`config.mk`:
```
export PLATFORM = ihp-sg13g2
export DESIGN_NAME = alu_arbiter_flat
export DESIGN_NICKNAME = d
export VERILOG_FILES = /design/src/rtl/alu_arbiter_if.sv /design/src/rtl/alu_arbiter.sv /design/src/flat_wrapper.sv
export SDC_FILE = /design/constraint.sdc
export NUM_CORES = 1
export LEC_CHECK = 0
export ABC_AREA = 1
export BUFFER_PORTS_ARGS = -buffer_cell sg13g2_buf_4
export CORE_MARGIN = 20
export CORE_UTILIZATION = 45
export DETAILED_ROUTE_END_ITERATION = 6
export HOLD_SLACK_MARGIN = 0.02
export PLACE_DENSITY = 0.66
export SETUP_SLACK_MARGIN = 0.02
export SLEW_MARGIN = 20
export SYNTH_ARGS = -nofsm -noshare
export SYNTH_HDL_FRONTEND = slang
export SYNTH_SLANG_ARGS = --single-unit
```
`constraint.sdc`:
```
create_clock -name clk -period 5.76 [get_ports clk]
set_input_delay 0.576 -clock clk [delete_from_list [all_inputs] [get_ports clk]]
set_output_delay 0.576 -clock clk [all_outputs]
set_load 0.1 [all_outputs]
```
`src/rtl/alu_arbiter_if.sv`:
```
// Two-port request/response bundle around the shared ALU arbiter.
// Latency: n/a (wiring only).
// Backpressure: reqN_ready is the grant; rspN_ready drains the per-port response slot.
interface alu_arbiter_if;
    logic        req0_valid;
    logic        req0_ready;
    logic [3:0]  req0_op;
    logic [31:0] req0_a;
    logic [31:0] req0_b;
    logic        req1_valid;
    logic        req1_ready;
    logic [3:0]  req1_op;
    logic [31:0] req1_a;
    logic [31:0] req1_b;
    logic        rsp0_valid;
    logic        rsp0_ready;
    logic [31:0] rsp0_res;
    logic        rsp0_zero;
    logic        rsp1_valid;
    logic        rsp1_ready;
    logic [31:0] rsp1_res;
    logic        rsp1_zero;
    logic [15:0] gnt_cnt0;
    logic [15:0] gnt_cnt1;

    modport master (
        output req0_valid, req0_op, req0_a, req0_b,
        output req1_valid, req1_op, req1_a, req1_b,
        output rsp0_ready, rsp1_ready,
        input  req0_ready, req1_ready,
        input  rsp0_valid, rsp0_res, rsp0_zero,
        input  rsp1_valid, rsp1_res, rsp1_zero,
        input  gnt_cnt0, gnt_cnt1
    );

    modport slave (
        input  req0_valid, req0_op, req0_a, req0_b,
        input  req1_valid, req1_op, req1_a, req1_b,
        input  rsp0_ready, rsp1_ready,
        output req0_ready, req1_ready,
        output rsp0_valid, rsp0_res, rsp0_zero,
        output rsp1_valid, rsp1_res, rsp1_zero,
        output gnt_cnt0, gnt_cnt1
    );
endinterface

```
`src/rtl/alu_arbiter.sv`:
```
// Round-robin arbiter sharing one ALU between two request ports, one registered response slot per port.
// Latency: 1 cycle from acceptance to rspN_valid.
// Backpressure: a port is granted only if its slot is empty or draining this cycle; a stalled slot never blocks the other port.
module alu_arbiter #(
    parameter logic RR_INIT = 1'b0
) (
    input  logic          clk,
    input  logic          rstn,
    alu_arbiter_if.slave  bus
);

    typedef enum logic {
        EMPTY = 1'b0,
        FULL  = 1'b1
    } slot_state_t;

    slot_state_t state_q [2];
    slot_state_t state_d [2];

    logic [1:0]  req_vld;
    logic [1:0]  rsp_rdy;
    logic [1:0]  elig;
    logic [1:0]  gnt;
    logic        prio_q;
    logic        prio_d;
    logic [31:0] res_q  [2];
    logic        zero_q [2];
    logic [15:0] cnt_q  [2];

    logic [3:0]  alu_op;
    logic [31:0] alu_a;
    logic [31:0] alu_b;
    logic [31:0] alu_res;
    logic        alu_zero;

    assign req_vld = {bus.req1_valid, bus.req0_valid};
    assign rsp_rdy = {bus.rsp1_ready, bus.rsp0_ready};

    // prio_q names the port that wins when both are eligible.
    always_comb begin
        elig = 2'b00;
        gnt  = 2'b00;
        for (int i = 0; i < 2; i++) begin
            elig[i] = req_vld[i] & ((state_q[i] == EMPTY) | rsp_rdy[i]);
        end
        if (rstn) begin
            if (elig == 2'b11) begin
                gnt = prio_q ? 2'b10 : 2'b01;
            end else begin
                gnt = elig;
            end
        end
    end

    always_comb begin
        prio_d = prio_q;
        if (gnt[0]) begin
            prio_d = 1'b1;
        end else if (gnt[1]) begin
            prio_d = 1'b0;
        end
    end

    always_comb begin
        for (int i = 0; i < 2; i++) begin
            state_d[i] = state_q[i];
            if (gnt[i]) begin
                state_d[i] = FULL;
            end else if ((state_q[i] == FULL) && rsp_rdy[i]) begin
                state_d[i] = EMPTY;
            end
        end
    end

    always_ff @(posedge clk or negedge rstn) begin
        if (!rstn) begin
            prio_q <= RR_INIT;
            for (int i = 0; i < 2; i++) begin
                state_q[i] <= EMPTY;
            end
        end else begin
            prio_q <= prio_d;
            for (int i = 0; i < 2; i++) begin
                state_q[i] <= state_d[i];
            end
        end
    end

    // The single shared ALU, fed from whichever port holds the grant.
    assign alu_op = gnt[1] ? bus.req1_op : bus.req0_op;
    assign alu_a  = gnt[1] ? bus.req1_a  : bus.req0_a;
    assign alu_b  = gnt[1] ? bus.req1_b  : bus.req0_b;

    always_comb begin
        alu_res = '0;
        case (alu_op)
            4'd0:    alu_res = alu_a & alu_b;
            4'd1:    alu_res = alu_a | alu_b;
            4'd2:    alu_res = alu_a + alu_b;
            4'd3:    alu_res = alu_a ^ alu_b;
            4'd4:    alu_res = ~(alu_a | alu_b);
            4'd5:    alu_res = alu_a >> alu_b[3:0];
            4'd6:    alu_res = alu_a - alu_b;
            4'd7:    alu_res = {31'd0, alu_a < alu_b};
            4'd9:    alu_res = {31'd0, $signed(alu_a) < $signed(alu_b)};
            4'd14:   alu_res = alu_a << alu_b[3:0];
            4'd15:   alu_res = $signed(alu_a) >>> alu_b[3:0];
            default: alu_res = '0;
        endcase
    end

    assign alu_zero = (alu_res == '0);

    always_ff @(posedge clk or negedge rstn) begin
        if (!rstn) begin
            for (int i = 0; i < 2; i++) begin
                res_q[i]  <= '0;
                zero_q[i] <= 1'b0;
                cnt_q[i]  <= '0;
            end
        end else begin
            for (int i = 0; i < 2; i++) begin
                if (gnt[i]) begin
                    res_q[i]  <= alu_res;
                    zero_q[i] <= alu_zero;
                    cnt_q[i]  <= cnt_q[i] + 16'd1;
                end
            end
        end
    end

    assign bus.req0_ready = gnt[0];
    assign bus.req1_ready = gnt[1];
    assign bus.rsp0_valid = (state_q[0] == FULL);
    assign bus.rsp1_valid = (state_q[1] == FULL);
    assign bus.rsp0_res   = res_q[0];
    assign bus.rsp1_res   = res_q[1];
    assign bus.rsp0_zero  = zero_q[0];
    assign bus.rsp1_zero  = zero_q[1];
    assign bus.gnt_cnt0   = cnt_q[0];
    assign bus.gnt_cnt1   = cnt_q[1];

endmodule

```
`src/flat_wrapper.sv`:
```
// flat-port wrapper written by rule: the top's interface ports become plain ports
module alu_arbiter_flat 
#(
    parameter logic RR_INIT = 1'b0
)
  (clk, rstn, bus_req0_valid, bus_req0_op, bus_req0_a, bus_req0_b, bus_req1_valid, bus_req1_op, bus_req1_a, bus_req1_b, bus_rsp0_ready, bus_rsp1_ready, bus_req0_ready, bus_req1_ready, bus_rsp0_valid, bus_rsp0_res, bus_rsp0_zero, bus_rsp1_valid, bus_rsp1_res, bus_rsp1_zero, bus_gnt_cnt0, bus_gnt_cnt1);
  alu_arbiter_if bus_i ();
  input  logic clk;
  input  logic rstn;
  input wire logic [$bits(bus_i.req0_valid)-1:0] bus_req0_valid;
  input wire logic [$bits(bus_i.req0_op)-1:0] bus_req0_op;
  input wire logic [$bits(bus_i.req0_a)-1:0] bus_req0_a;
  input wire logic [$bits(bus_i.req0_b)-1:0] bus_req0_b;
  input wire logic [$bits(bus_i.req1_valid)-1:0] bus_req1_valid;
  input wire logic [$bits(bus_i.req1_op)-1:0] bus_req1_op;
  input wire logic [$bits(bus_i.req1_a)-1:0] bus_req1_a;
  input wire logic [$bits(bus_i.req1_b)-1:0] bus_req1_b;
  input wire logic [$bits(bus_i.rsp0_ready)-1:0] bus_rsp0_ready;
  input wire logic [$bits(bus_i.rsp1_ready)-1:0] bus_rsp1_ready;
  output wire logic [$bits(bus_i.req0_ready)-1:0] bus_req0_ready;
  output wire logic [$bits(bus_i.req1_ready)-1:0] bus_req1_ready;
  output wire logic [$bits(bus_i.rsp0_valid)-1:0] bus_rsp0_valid;
  output wire logic [$bits(bus_i.rsp0_res)-1:0] bus_rsp0_res;
  output wire logic [$bits(bus_i.rsp0_zero)-1:0] bus_rsp0_zero;
  output wire logic [$bits(bus_i.rsp1_valid)-1:0] bus_rsp1_valid;
  output wire logic [$bits(bus_i.rsp1_res)-1:0] bus_rsp1_res;
  output wire logic [$bits(bus_i.rsp1_zero)-1:0] bus_rsp1_zero;
  output wire logic [$bits(bus_i.gnt_cnt0)-1:0] bus_gnt_cnt0;
  output wire logic [$bits(bus_i.gnt_cnt1)-1:0] bus_gnt_cnt1;
  assign bus_i.req0_valid = bus_req0_valid;
  assign bus_i.req0_op = bus_req0_op;
  assign bus_i.req0_a = bus_req0_a;
  assign bus_i.req0_b = bus_req0_b;
  assign bus_i.req1_valid = bus_req1_valid;
  assign bus_i.req1_op = bus_req1_op;
  assign bus_i.req1_a = bus_req1_a;
  assign bus_i.req1_b = bus_req1_b;
  assign bus_i.rsp0_ready = bus_rsp0_ready;
  assign bus_i.rsp1_ready = bus_rsp1_ready;
  assign bus_req0_ready = bus_i.req0_ready;
  assign bus_req1_ready = bus_i.req1_ready;
  assign bus_rsp0_valid = bus_i.rsp0_valid;
  assign bus_rsp0_res = bus_i.rsp0_res;
  assign bus_rsp0_zero = bus_i.rsp0_zero;
  assign bus_rsp1_valid = bus_i.rsp1_valid;
  assign bus_rsp1_res = bus_i.rsp1_res;
  assign bus_rsp1_zero = bus_i.rsp1_zero;
  assign bus_gnt_cnt0 = bus_i.gnt_cnt0;
  assign bus_gnt_cnt1 = bus_i.gnt_cnt1;
  alu_arbiter #(.RR_INIT(RR_INIT)) u_core (.clk(clk), .rstn(rstn), .bus(bus_i));
endmodule
```
---- Word level (Yosys, flattened, before mapping) ----
Cells that the tools add are included.
cells by class
  shifts and indexed selects .............. 3
  bitwise gates (word level) .............. 10
  reduce and logical (&&, ||, !) cells .... 7
  muxes and demuxes ....................... 13
  order comparisons ....................... 2
  add/subtract/negate cells ............... 4
  equality and inequality tests ........... 11
operator list
  kind                                                                   count
  32-bit one-hot mux with 11 select lines                                1
  32-bit less-than comparator                                            2
  32-bit two-way mux                                                     2
  16-bit by 1-bit adder with 16-bit output, second input constant        2
  32-bit adder                                                           1
  32-bit AND                                                             1
  32-bit zero test                                                       1
  32-bit NOT                                                             1
  32-bit bitwise OR                                                      1
  32-bit by 4-bit << shifter with 32-bit output                          1
  32-bit by 4-bit right shift with 32-bit output                         1
  32-bit by 4-bit >>> shifter with 32-bit output                         1
  32-bit subtractor                                                      1
  32-bit XOR                                                             1
  4-bit by 3-bit equality test with 1-bit output, second input constant  4
  4-bit equality test, second input constant                             3
  4-bit by 2-bit equality test with 1-bit output, second input constant  2
  1-bit two-way mux                                                      6
  2-bit two-way mux                                                      3
  2-bit nonzero test                                                     3
  4-bit by 1-bit equality test with 1-bit output, second input constant  1
  4-bit zero test                                                        1
  4-bit two-way mux                                                      1
  1-bit AND                                                              2
  other kinds (4)                                                        7
word-level totals
  word-level logic and storage cells ...... 59
  input port bits ......................... 142
  bits in registers ....................... 101

---- Logic depth before layout (Yosys ltp) ----
Gate-level depths: netlist of the first run.
  depth in word-level cells ............... 11
  gate-level depth with buffers ........... 60
  gate-level depth less buffers ........... 58

---- Worst setup path after synthesis of the first run ----
OpenSTA, ideal clock, no wires.
  kind .................................... input -> register
  start ................................... input bus_rsp0_ready
  end ..................................... register u_core.zero_q (netlist bit u_core.bus.rsp0_zero)
  required time ........................... 5.641 ns
  data arrival time ....................... 4.100 ns
  stages on the path ...................... 46
  path buffers ............................ 10
  slack ................................... 1.541 ns
  cells stage by stage .................... inv_4 > nand2_2 > nand3_1 > buf_4 > nand2_2 > buf_8 > buf_8 > buf_16 > buf_16 > buf_8 > buf_8 > buf_16 > buf_16 > buf_8 > o21ai_1 > inv_4 > nand2_1 > and2_1 > [10 not listed] > nand2b_1 > nor3_1 > nand2b_1 > nor3_1 > nand3_1 > nor2_1 > nand3_1 > nor2_1 > nand2_1 > nor2b_1 > nand2_1 > nor3_1 > nand3_1 > nor2_1 > nand3_1 > nor2_2 > nand3_1 > nand2_2
between the ends
  longest elaborated chain between the ends .. 10
  elaborated cells on any way between the ends .. 32
  classes of those cells .................. add/sub: 2; order compare: 2; eq/ne: 11; shift: 3; mux: 6; bitwise: 6; reduce/logical: 2
RTL lines
  what                                                       RTL line            text
  start: declaration                                         flat_wrapper.sv:18  input wire logic [$bits(bus_i.rsp0_ready)-1:0] bus_rsp0_ready;
  1-bit bitwise OR *                                         alu_arbiter.sv:44   elig[i] = req_vld[i] & ((state_q[i] == EMPTY) | rsp_rdy[i]);
  1-bit AND *                                                alu_arbiter.sv:44
  2-bit equality test                                        alu_arbiter.sv:47   if (elig == 2'b11) begin
  2-bit two-way mux *                                        alu_arbiter.sv:47
  2-bit two-way mux *                                        alu_arbiter.sv:46   if (rstn) begin
  branches (longest 5 deep; another with 32-bit subtractor)  -
  end signal: indexed assignment                             alu_arbiter.sv:125  zero_q[i] <= alu_zero;
  end: declaration                                           alu_arbiter.sv:27   logic zero_q [2];
Mark *: on every way between the ends.
A chain may end at the register's enable or synchronous reset.

---- Final worst setup path of the first run ----
Ends and elaborated chain as after synthesis.

==> reports/summary.md, run 1 <==
The flow ran to the end, but the final reports show violations. The final reports fail on fanout limit. The logs give 4010 µW for the sum of internal, switching and leakage power and 0 for the number of buffers inserted by post-CTS setup repair. The tap cell count is 0. The type of the worst min-delay path was reg -> reg. Summed over all failing endpoints, the final setup total negative slack is 0 ns.

For this run, design rule violations remaining after detail routing come to 0. The tools report the number of max-fanout violations in the final report as 1. For the share of the yosys chip area belonging to registers, the log shows 0.238.

The worst setup path is launched from a primary input. From left edge to right edge, the die measures 255 µm. Counting every net in the synthesized netlist gives 1968. The run gives 3300 µm as the amount of wire on Metal4 after detailed routing. Setup repair after global routing left no endpoint under its margin.

Worst setup path category: in -> reg. After synthesis the netlist holds a flip-flop and latch count of 101. The tools report the length of routed wiring on Metal2 as 27500 µm. In this run the standard cell core region covers 45400 µm².

Excluding fillers, the count of instances in the completed layout stands at 2126. In this run the remaining antenna-violating nets after routing total 0. By count the netlist is led by 319 x sg13g2_nand2_1, 211 x sg13g2_o21ai_1, 200 x sg13g2_nor2_1.

The number of port buffers was 243. The ratio of cells with drive above 1 in the final layout was 0.188; the maximum level of the CTS H-tree was 4. The tools report the detailed-router iteration count before antenna repair as 7. The cell taking the most area after synthesis is sg13g2_dfrbpq_1.

The run gives 0.746 as the headroom to the max-slew limit. After layout, the minimum clock period comes to 4.79 ns. For this run the aggregate overflow at the end of global routing stands at 0. The tools report the startpoint of the most critical register-to-register path as u_core.prio_q$_DFFE_PN0P_. The starting utilization of the core area is 0.459. Kind of end point of the critical path: a register. The die area was 65100 µm². The data required time at the worst endpoint was 5.94 ns; the count of buffer and inverter cells on the critical path was 8. Measured along the y axis, the die boundary spans 255 µm. Routability-driven placement finished with a final weighted congestion of 0.601. Along the worst path, the maximum fanout reaches 8. The logs give 13200 for the total via count in the routed design and 0 for the max-capacitance violation count. The logs give 4.97 ns for the data arrival time of the critical path and 1826 for the count of mapped cells out of synthesis.

After clock tree synthesis, the repair step resized 0 gates. The commonest register cell after synthesis was sg13g2_dfrbpq_1. For the number of placed I/O pins, the log shows 244. The area added between synthesis and finish is 18.1%. After the last flow step, the layout net total stands at 2259. The final design instance area without fill is 24600 µm², and the upper clock frequency limit is 0.209 GHz. The most critical setup path has its endpoint at u_core.bus.rsp0_zero$_DFFE_PN0P_. Setup slack closes at 0.966 ns. The logs give 0 for the number of endpoints failing setup at the final stage and 20800 µm² for the mapped cell area. The most instantiated library cell after synthesis was sg13g2_nand2_1. Including well taps, the total number of placed cells is 2098. The count of different cell masters after synthesis was 35; the number of pins exceeding their max-slew limit in the final report was 0. Summing all placed instances gives a cell area of 23800 µm². The post-synthesis area per instance was 11.4 µm²; the final routed wire length divided by cell count was 27.9 µm. The worst register-to-register path ends at u_core.bus.rsp0_zero$_DFFE_PN0P_. TritonCTS created 17 clock buffers.

The number of warning messages in the yosys log was 1; the areal power density over the cells was 163 nW/µm². For this design, the slowest cell found on the critical path is sg13g2_buf_1. Fraction of the cycle the final worst path needs: 0.832. The cell at the root of the clock tree was sg13g2_buf_8. For the pin with the worst max-slew slack, the measured transition is 0.638 ns. The number of global-route vias before repair is 12800.

The tools report the routed wire length as 59200 µm. The setup check on the worst reg-to-reg path leaves a slack of 1.12 ns. The tools report the total track usage as 0.117.

After legalization and detailed placement, the total HPWL measured 50500 µm. The first routing iteration left 923 violations. The tools report the number of antenna violations at the first check in global routing as 0.

In this run the core area contains 56 standard-cell rows. The number of fill cells is 2757, and the number of buffers inserted for hold repair after clock tree synthesis is 0. The depth of the worst register-to-register path is 42, and the top cell type's share of synthesized area is 0.238. Cell depth of the worst setup path: 44. The clock-pin slew of the registers on the worst-case setup and hold paths works out to 0.03 ns. TritonCTS built the clock tree.

The largest net degree at the start of global routing is 17. Among the stages of the critical path, the cell type that occurs most often is sg13g2_nand2_1. The tools report the number of hold violations in the final report as 0.

Across the routed clock network, the largest skew measured is 0.00718 ns. The number of vias per cell came out at 6.22. The clock net in this run drives a total of 101 sinks. The most critical setup path has its startpoint at bus_rsp0_ready.

VDD sags by at most 10.0 mV. The later pin in the worst-skew pair is clocked with a latency of 0.30 ns. Detailed routing placed a total of 28300 µm of wire on Metal3. The run gives 0.674 ns as the post-placement worst setup slack. The largest stage delay on the critical path came out at 0.20 ns. The buffer levels on the longest clock path was 2; the first-pass GRT wire length was 89200 µm. After synthesis, the cell types taking the most area are sg13g2_dfrbpq_1 24%, sg13g2_nand2_1 11%, sg13g2_o21ai_1 9.2%, sg13g2_nor2_1 7.0%, sg13g2_a21oi_1 5.8%. The total leakage power was 1.44 µW. The run gives 0 as the number of diodes. On the critical path the largest part of the delay comes from simple AND/OR/NAND/NOR gates.
-- power breakdown --
part | internal (µW) | switching, µW | total (µW)
clock network | 421 | 205 | 628
registers | 1250 | 102 | 1350
logic | 590 | 1440 | 2030
-- state kept, by name (all words and copies together) (netlist names) --
signal	flops
u_core.bus.gnt_cnt0	16
u_core.bus.gnt_cnt1	16
u_core.bus.rsp0_res	32
u_core.bus.rsp0_valid	1
u_core.bus.rsp0_zero	1
u_core.bus.rsp1_res	32
u_core.bus.rsp1_valid	1
u_core.bus.rsp1_zero	1
u_core.prio_q	1
-- placed cells by master, fill, tap and decap left out, types with 94 or more instances in the layout --
master	netlist	final
sg13g2_nand2_1	319	319
sg13g2_buf_4	8	243
sg13g2_o21ai_1	211	211
sg13g2_nor2_1	200	200
sg13g2_inv_1	163	174
sg13g2_a21oi_1	134	134
sg13g2_buf_1	59	132
sg13g2_nand3_1	116	116
sg13g2_dfrbpq_1	101	101
sg13g2_nand2b_1	94	94
-- layer usage --
metal   GRT usage  vias up  share of wire
Metal1          -     6688              -
Metal2      0.272     6003           0.46
Metal3      0.200      508           0.48
Metal4    0.00374       17          0.056
Metal5          0        -         0.0021
-- how the worst min path moves through the flow --
stage | slack [ns] | from | end | cells past startpoint
after global placement | 0.27 | u_core.bus.gnt_cnt1[15]$_DFFE_PN0P_ | u_core.bus.gnt_cnt1[15]$_DFFE_PN0P_ | 1
final | 0.28 | u_core.bus.gnt_cnt0[15]$_DFFE_PN0P_ | u_core.bus.gnt_cnt0[15]$_DFFE_PN0P_ | 1
after detailed placement | 0.27 | u_core.bus.gnt_cnt0[15]$_DFFE_PN0P_ | u_core.bus.gnt_cnt0[15]$_DFFE_PN0P_ | 1
after CTS | 0.28 | u_core.bus.gnt_cnt0[15]$_DFFE_PN0P_ | u_core.bus.gnt_cnt0[15]$_DFFE_PN0P_ | 1
after global routing | 0.30 | u_core.bus.gnt_cnt0[15]$_DFFE_PN0P_ | u_core.bus.gnt_cnt0[15]$_DFFE_PN0P_ | 1
after floorplan | 0.29 | u_core.prio_q$_DFFE_PN0P_ | u_core.prio_q$_DFFE_PN0P_ | 2
-- through the flow --
| stage | util | hold WS (ns) |
|---|---|---|
| floorplan | - | 0.294 |
| global placement | 0.524 | 0.269 |
| finish | 0.541 | 0.280 |
| global route | 0.541 | 0.295 |
| detailed placement | 0.524 | 0.272 |
| CTS | 0.541 | 0.280 |
-- area by class of cell --
type	count	area [µm²]	share of cell area
repair buffers	379	4520	0.184
multi-input cells	1429	13200	0.537
flip-flops and latches	101	4950	0.201
inverters	189	1100	0.0449
clock buffers	17	749	0.0305
clock inverters	11	59.9	0.00244
-- logic make-up after synthesis --
| kind of cell | Yosys count | synth area share |
|---|---|---|
| AO/OA/AOI/OAI | 420 | 0.196 |
| XOR/XNOR | 35 | 0.0244 |
| buffers and inverters | 296 | 0.128 |
| flip-flops | 101 | 0.238 |
| multiplexers | 42 | 0.0370 |
| AND/OR/NAND/NOR | 932 | 0.377 |
Note: power is estimated with default switching activity, not from simulation.
==> inputs of run 2 (changes only) <==
Settings changed: ABC_AREA 1 to 0.
Clock period 5.76 ns to 4 ns, I/O delays scaled along.
==> reports/summary.md, run 2 <==
The flow ran to the end, but the final reports show violations. The final reports fail on fanout limit. The run gives 0.312 as the part of the total power dissipated in sequential elements. The library cell used most frequently in the layout, excluding fill and tap cells, is sg13g2_nand2_1. After detailed routing, the number of vias per cell comes to 7.14. In the detailed route, the total length drawn on Metal3 is 43600 µm. Clock tree synthesis inserted a total of 17 buffers. From synthesis to final layout, the design area changed by 12.1%. Internal power comes to 3350 µW. The detailed router put a total of 42400 µm of wire on Metal2. The logs give 3.91 ns for the data arrival time of the critical path and 0.30 ns for the clock latency of the later-clocked register in the worst-skew pair.

For the die area, the log shows 90000 µm². The core occupancy in the finished layout is 0.511, and the final routed wire length divided by cell count is 33.7 µm. For this run, design rule violations remaining after detail routing come to 0. The starting utilization of the core area was 0.456; the share of the yosys chip area belonging to registers was 0.163. The logs give 0.155 for the share of power burned in the clock network and 20100 for the total via count in the routed design.

244 I/O pins were placed. The synthesized netlist occupies a cell area of 30400 µm². The total track usage was 0.134. For this block, the routed nets add up to 95100 µm of wire.

After global routing the overflow that remains totals 0. The number of warning messages in the yosys log is 1. The standard cell with the maximum stage delay on the critical path was sg13g2_or4_1. The fraction of the cycle the final worst path needs works out to 0.935.

The number of antenna violations at the first check in global routing is 0. Counting distinct cell types in the post-synthesis netlist gives 40. The tools report the final layout net count as 2954. The type of the worst min-delay path was reg -> reg.

The cell taking the most area after synthesis is sg13g2_dfrbpq_1. For the number of global-route vias before repair, the log shows 19300. The detailed-router iteration count before antenna repair was 5. For the number of max-fanout violations in the final report, the log shows 1.

The sum of net half-perimeters after detailed placement is 80900 µm, and the max-capacitance violation count is 0. The run gives 0 as the number of pins exceeding their max-slew limit in the final report. The finished layout holds 2821 standard cells, fillers aside. The switching share of total power came out at 0.427. The total leakage power was 2.21 µW.

At the end of routability-driven placement, the weighted congestion stood at 0.589. Ranked by total cell area, the synthesized netlist is headed by sg13g2_dfrbpq_1 16%, sg13g2_mux2_1 16%, sg13g2_o21ai_1 7.8%, sg13g2_nand2_1 7.2%, sg13g2_nor2_1 5.6%. Along the worst path, the maximum fanout reaches 8.

The tools report the total nets after synthesis as 2693. The worst setup path is of the in -> reg kind. In this run the power density over the cells is 172 nW/µm².

The analysis attributes to net switching a power of 2500 µW. By count the netlist is led by 304 x sg13g2_nand2_1, 265 x sg13g2_mux2_1, 263 x sg13g2_o21ai_1. The die is 300 µm wide. The top cell type's share of synthesized area is 0.163.

Data on the critical path is required at its endpoint by 4.17 ns. In this run the vertical extent of the chip is 300 µm. The logs give 1802 for the initial detailed-routing violation count and 0.534 for the proportion of power drawn by combinational gates.

Traced cell by cell, the critical path runs through buf_4 > nand2b_2 > nor2b_2 > nand2_2 > inv_8 > buf_1 > buf_1 > buf_1 > mux2_1 > buf_8 > buf_1 > buf_2 > a21oi_1 > a22oi_1 > xor2_1 > o21ai_1 > or4_1 > or4_1 > nor4_1 > buf_2 > and4_1 > nand4_1 > o21ai_1. The count of buffers added on input and output ports is 243. The tools report the number of sinks driven by the clock tree as 101. The logs give 33300 µm² for the cell area reported after detailed placement and 0 for the tap cell count. Counting I/O delays and the setup requirement, the final critical path takes 3.74 ns. Setup repair after global routing left no endpoint under its margin. Once detail routing completed, the nets flagged for antenna violations numbered 0. The run gives 0 as the number of buffers inserted for hold repair after clock tree synthesis. Counting stages on the worst path, the most repeated cell is sg13g2_buf_1. Clock tree synthesis selected as its root buffer the cell sg13g2_buf_8. Buffers added to address setup during post-CTS repair amount to 0. The tools report the first-pass GRT wire length as 141000 µm. Kind of launch point of the worst setup path: a primary input. In the layout the commonest cells are 304 x sg13g2_nand2_1, 285 x sg13g2_buf_1, 265 x sg13g2_mux2_1. Counting along the longest clock path gives a buffer depth of 2.

Static timing analysis puts the maximum clock frequency at 0.267 GHz. Setup violations remaining at the end of the flow were counted as 0. Across the routed clock network, the largest skew measured is 0.00862 ns.

The most used flip-flop cell after synthesis is sg13g2_dfrbpq_1. The maximum level of the CTS H-tree came out at 4. The run gives 0.798 as the headroom to the max-slew limit. The row count came out at 68. 0 antenna diodes ended up in the layout. Entering global routing, the biggest net connects 17 pins. The ratio of cells with drive above 1 in the final layout was 0.109. The run gives 2551 as the count of mapped cells out of synthesis. The number of hold violations in the final report came out at 0. In the post-synthesis netlist, the cell with the most instances is sg13g2_nand2_1. On the final layout, the worst hold slack is 0.282 ns. Once the clock tree was built, the resizer swapped 0 gates to a different size. The amount of wire on Metal4 after detailed routing was 8940 µm. The final design instance area without fill came out at 34100 µm². The total instance count after detailed placement is 2793.

Post-synthesis area per instance: 11.9 µm². After layout, the design draws a total of 5860 µW. After clock tree synthesis, the clock-pin slew on the worst setup and hold paths is 0.03 ns. TritonCTS built the clock tree. The floorplan step defined a core boundary enclosing 66700 µm².

The slew at the pin with the worst max-slew slack is 0.507 ns, and the number of register bits inferred by synthesis is 101. For the worst supply voltage drop on vdd, the log shows 8.15 mV. Largest stage delay on the critical path: 0.27 ns. The kind of end point of the critical path is a register.
==> run 2: changes by cell type in the layout (fill, tap and decap cells not counted), sizes merged, moves of 41 or more <==
| cell | change |
|---|---|
| a21oi | +51 |
| a221oi | +41 |
| and2 | +44 |
| buf | +182 |
| inv | -94 |
| mux2 | +224 |
| nand2 | -79 |
| nor3 | +44 |
| o21ai | +52 |
==> run 2: path summary, 6_finish.rpt <==
kind                                                          start                                  end  slack (ns)  depth (start not counted)
min in group asynchronous                                      rstn   u_core.bus.rsp0_res[5]$_DFFE_PN0P_        0.51                          2
worst max register to register    u_core.bus.rsp1_valid$_DFFE_PN0P_     u_core.bus.rsp1_zero$_DFFE_PN0P_        0.29                         22
worst min register to register  u_core.bus.gnt_cnt1[15]$_DFFE_PN0P_  u_core.bus.gnt_cnt1[15]$_DFFE_PN0P_        0.28                          1
worst min-delay path            u_core.bus.gnt_cnt1[15]$_DFFE_PN0P_  u_core.bus.gnt_cnt1[15]$_DFFE_PN0P_        0.28                          1
max in group asynchronous                                      rstn  u_core.bus.rsp1_res[18]$_DFFE_PN0P_        2.49                          6
worst max-delay path                                 bus_rsp1_ready     u_core.bus.rsp1_zero$_DFFE_PN0P_        0.26                         23
==> run 2: logic make-up (layout without fill, tap and decap cells) <==
| kind of cell | Yosys count | in the layout | share of synthesized area |
|---|---|---|---|
| AOI/OAI and AO/OA | 622 | 622 | 0.207 |
| xor gates and xnor gates | 93 | 93 | 0.0444 |
| buffers and inverters | 414 | 684 | 0.120 |
| DFF | 101 | 101 | 0.163 |
| muxes | 277 | 277 | 0.172 |
| and+or+nand+nor | 1044 | 1044 | 0.293 |
==> run 2: critical path: cells and delay by family <==
kind / cells / cell delay (ns)
mux: 1 / 0.25
compound gates: 4 / 0.50
buf+inv: 9 / 1.24
simple gates: 8 / 1.31
xor+xnor: 1 / 0.19
==> run 2: layout make-up <==
type / instances / area [µm²]
Clock buffer: 17 / 749
Clock inverter: 11 / 59.9
Fill cell: 4098 / 32600
Inverter: 95 / 530
Multi-Input combinational cell: 2036 / 21800
Sequential cell: 101 / 4950
Timing Repair Buffer: 561 / 6000
==> run 2: per-layer routing <==
layer   part of all wire  global-route usage  vias up
Metal5            0.0031            0.000840        -
Metal4             0.094             0.00975       24
Metal3              0.46               0.218     1241
Metal2              0.45               0.320     9443
Metal1                 -                   -     9423
==> run 2: metrics by stage <==
stage	setup WS (ns)	TNS, ns
floorplan	0.629	0
global placement	0.0106	0
detailed placement	-0.00752	-0.00752
CTS	0.315	0
global route	0.0398	0
finish	0.258	0
==> run 2: power groups by stage <==
stage               Clock, µW  Sequential [µW]  Combinational [µW]
detailed placement          0             1840                3070
floorplan                   0             2670                1370
global placement            0             1840                3050
CTS                       924             1830                3080
finish                    906             1830                3120
global route              957             1850                3290
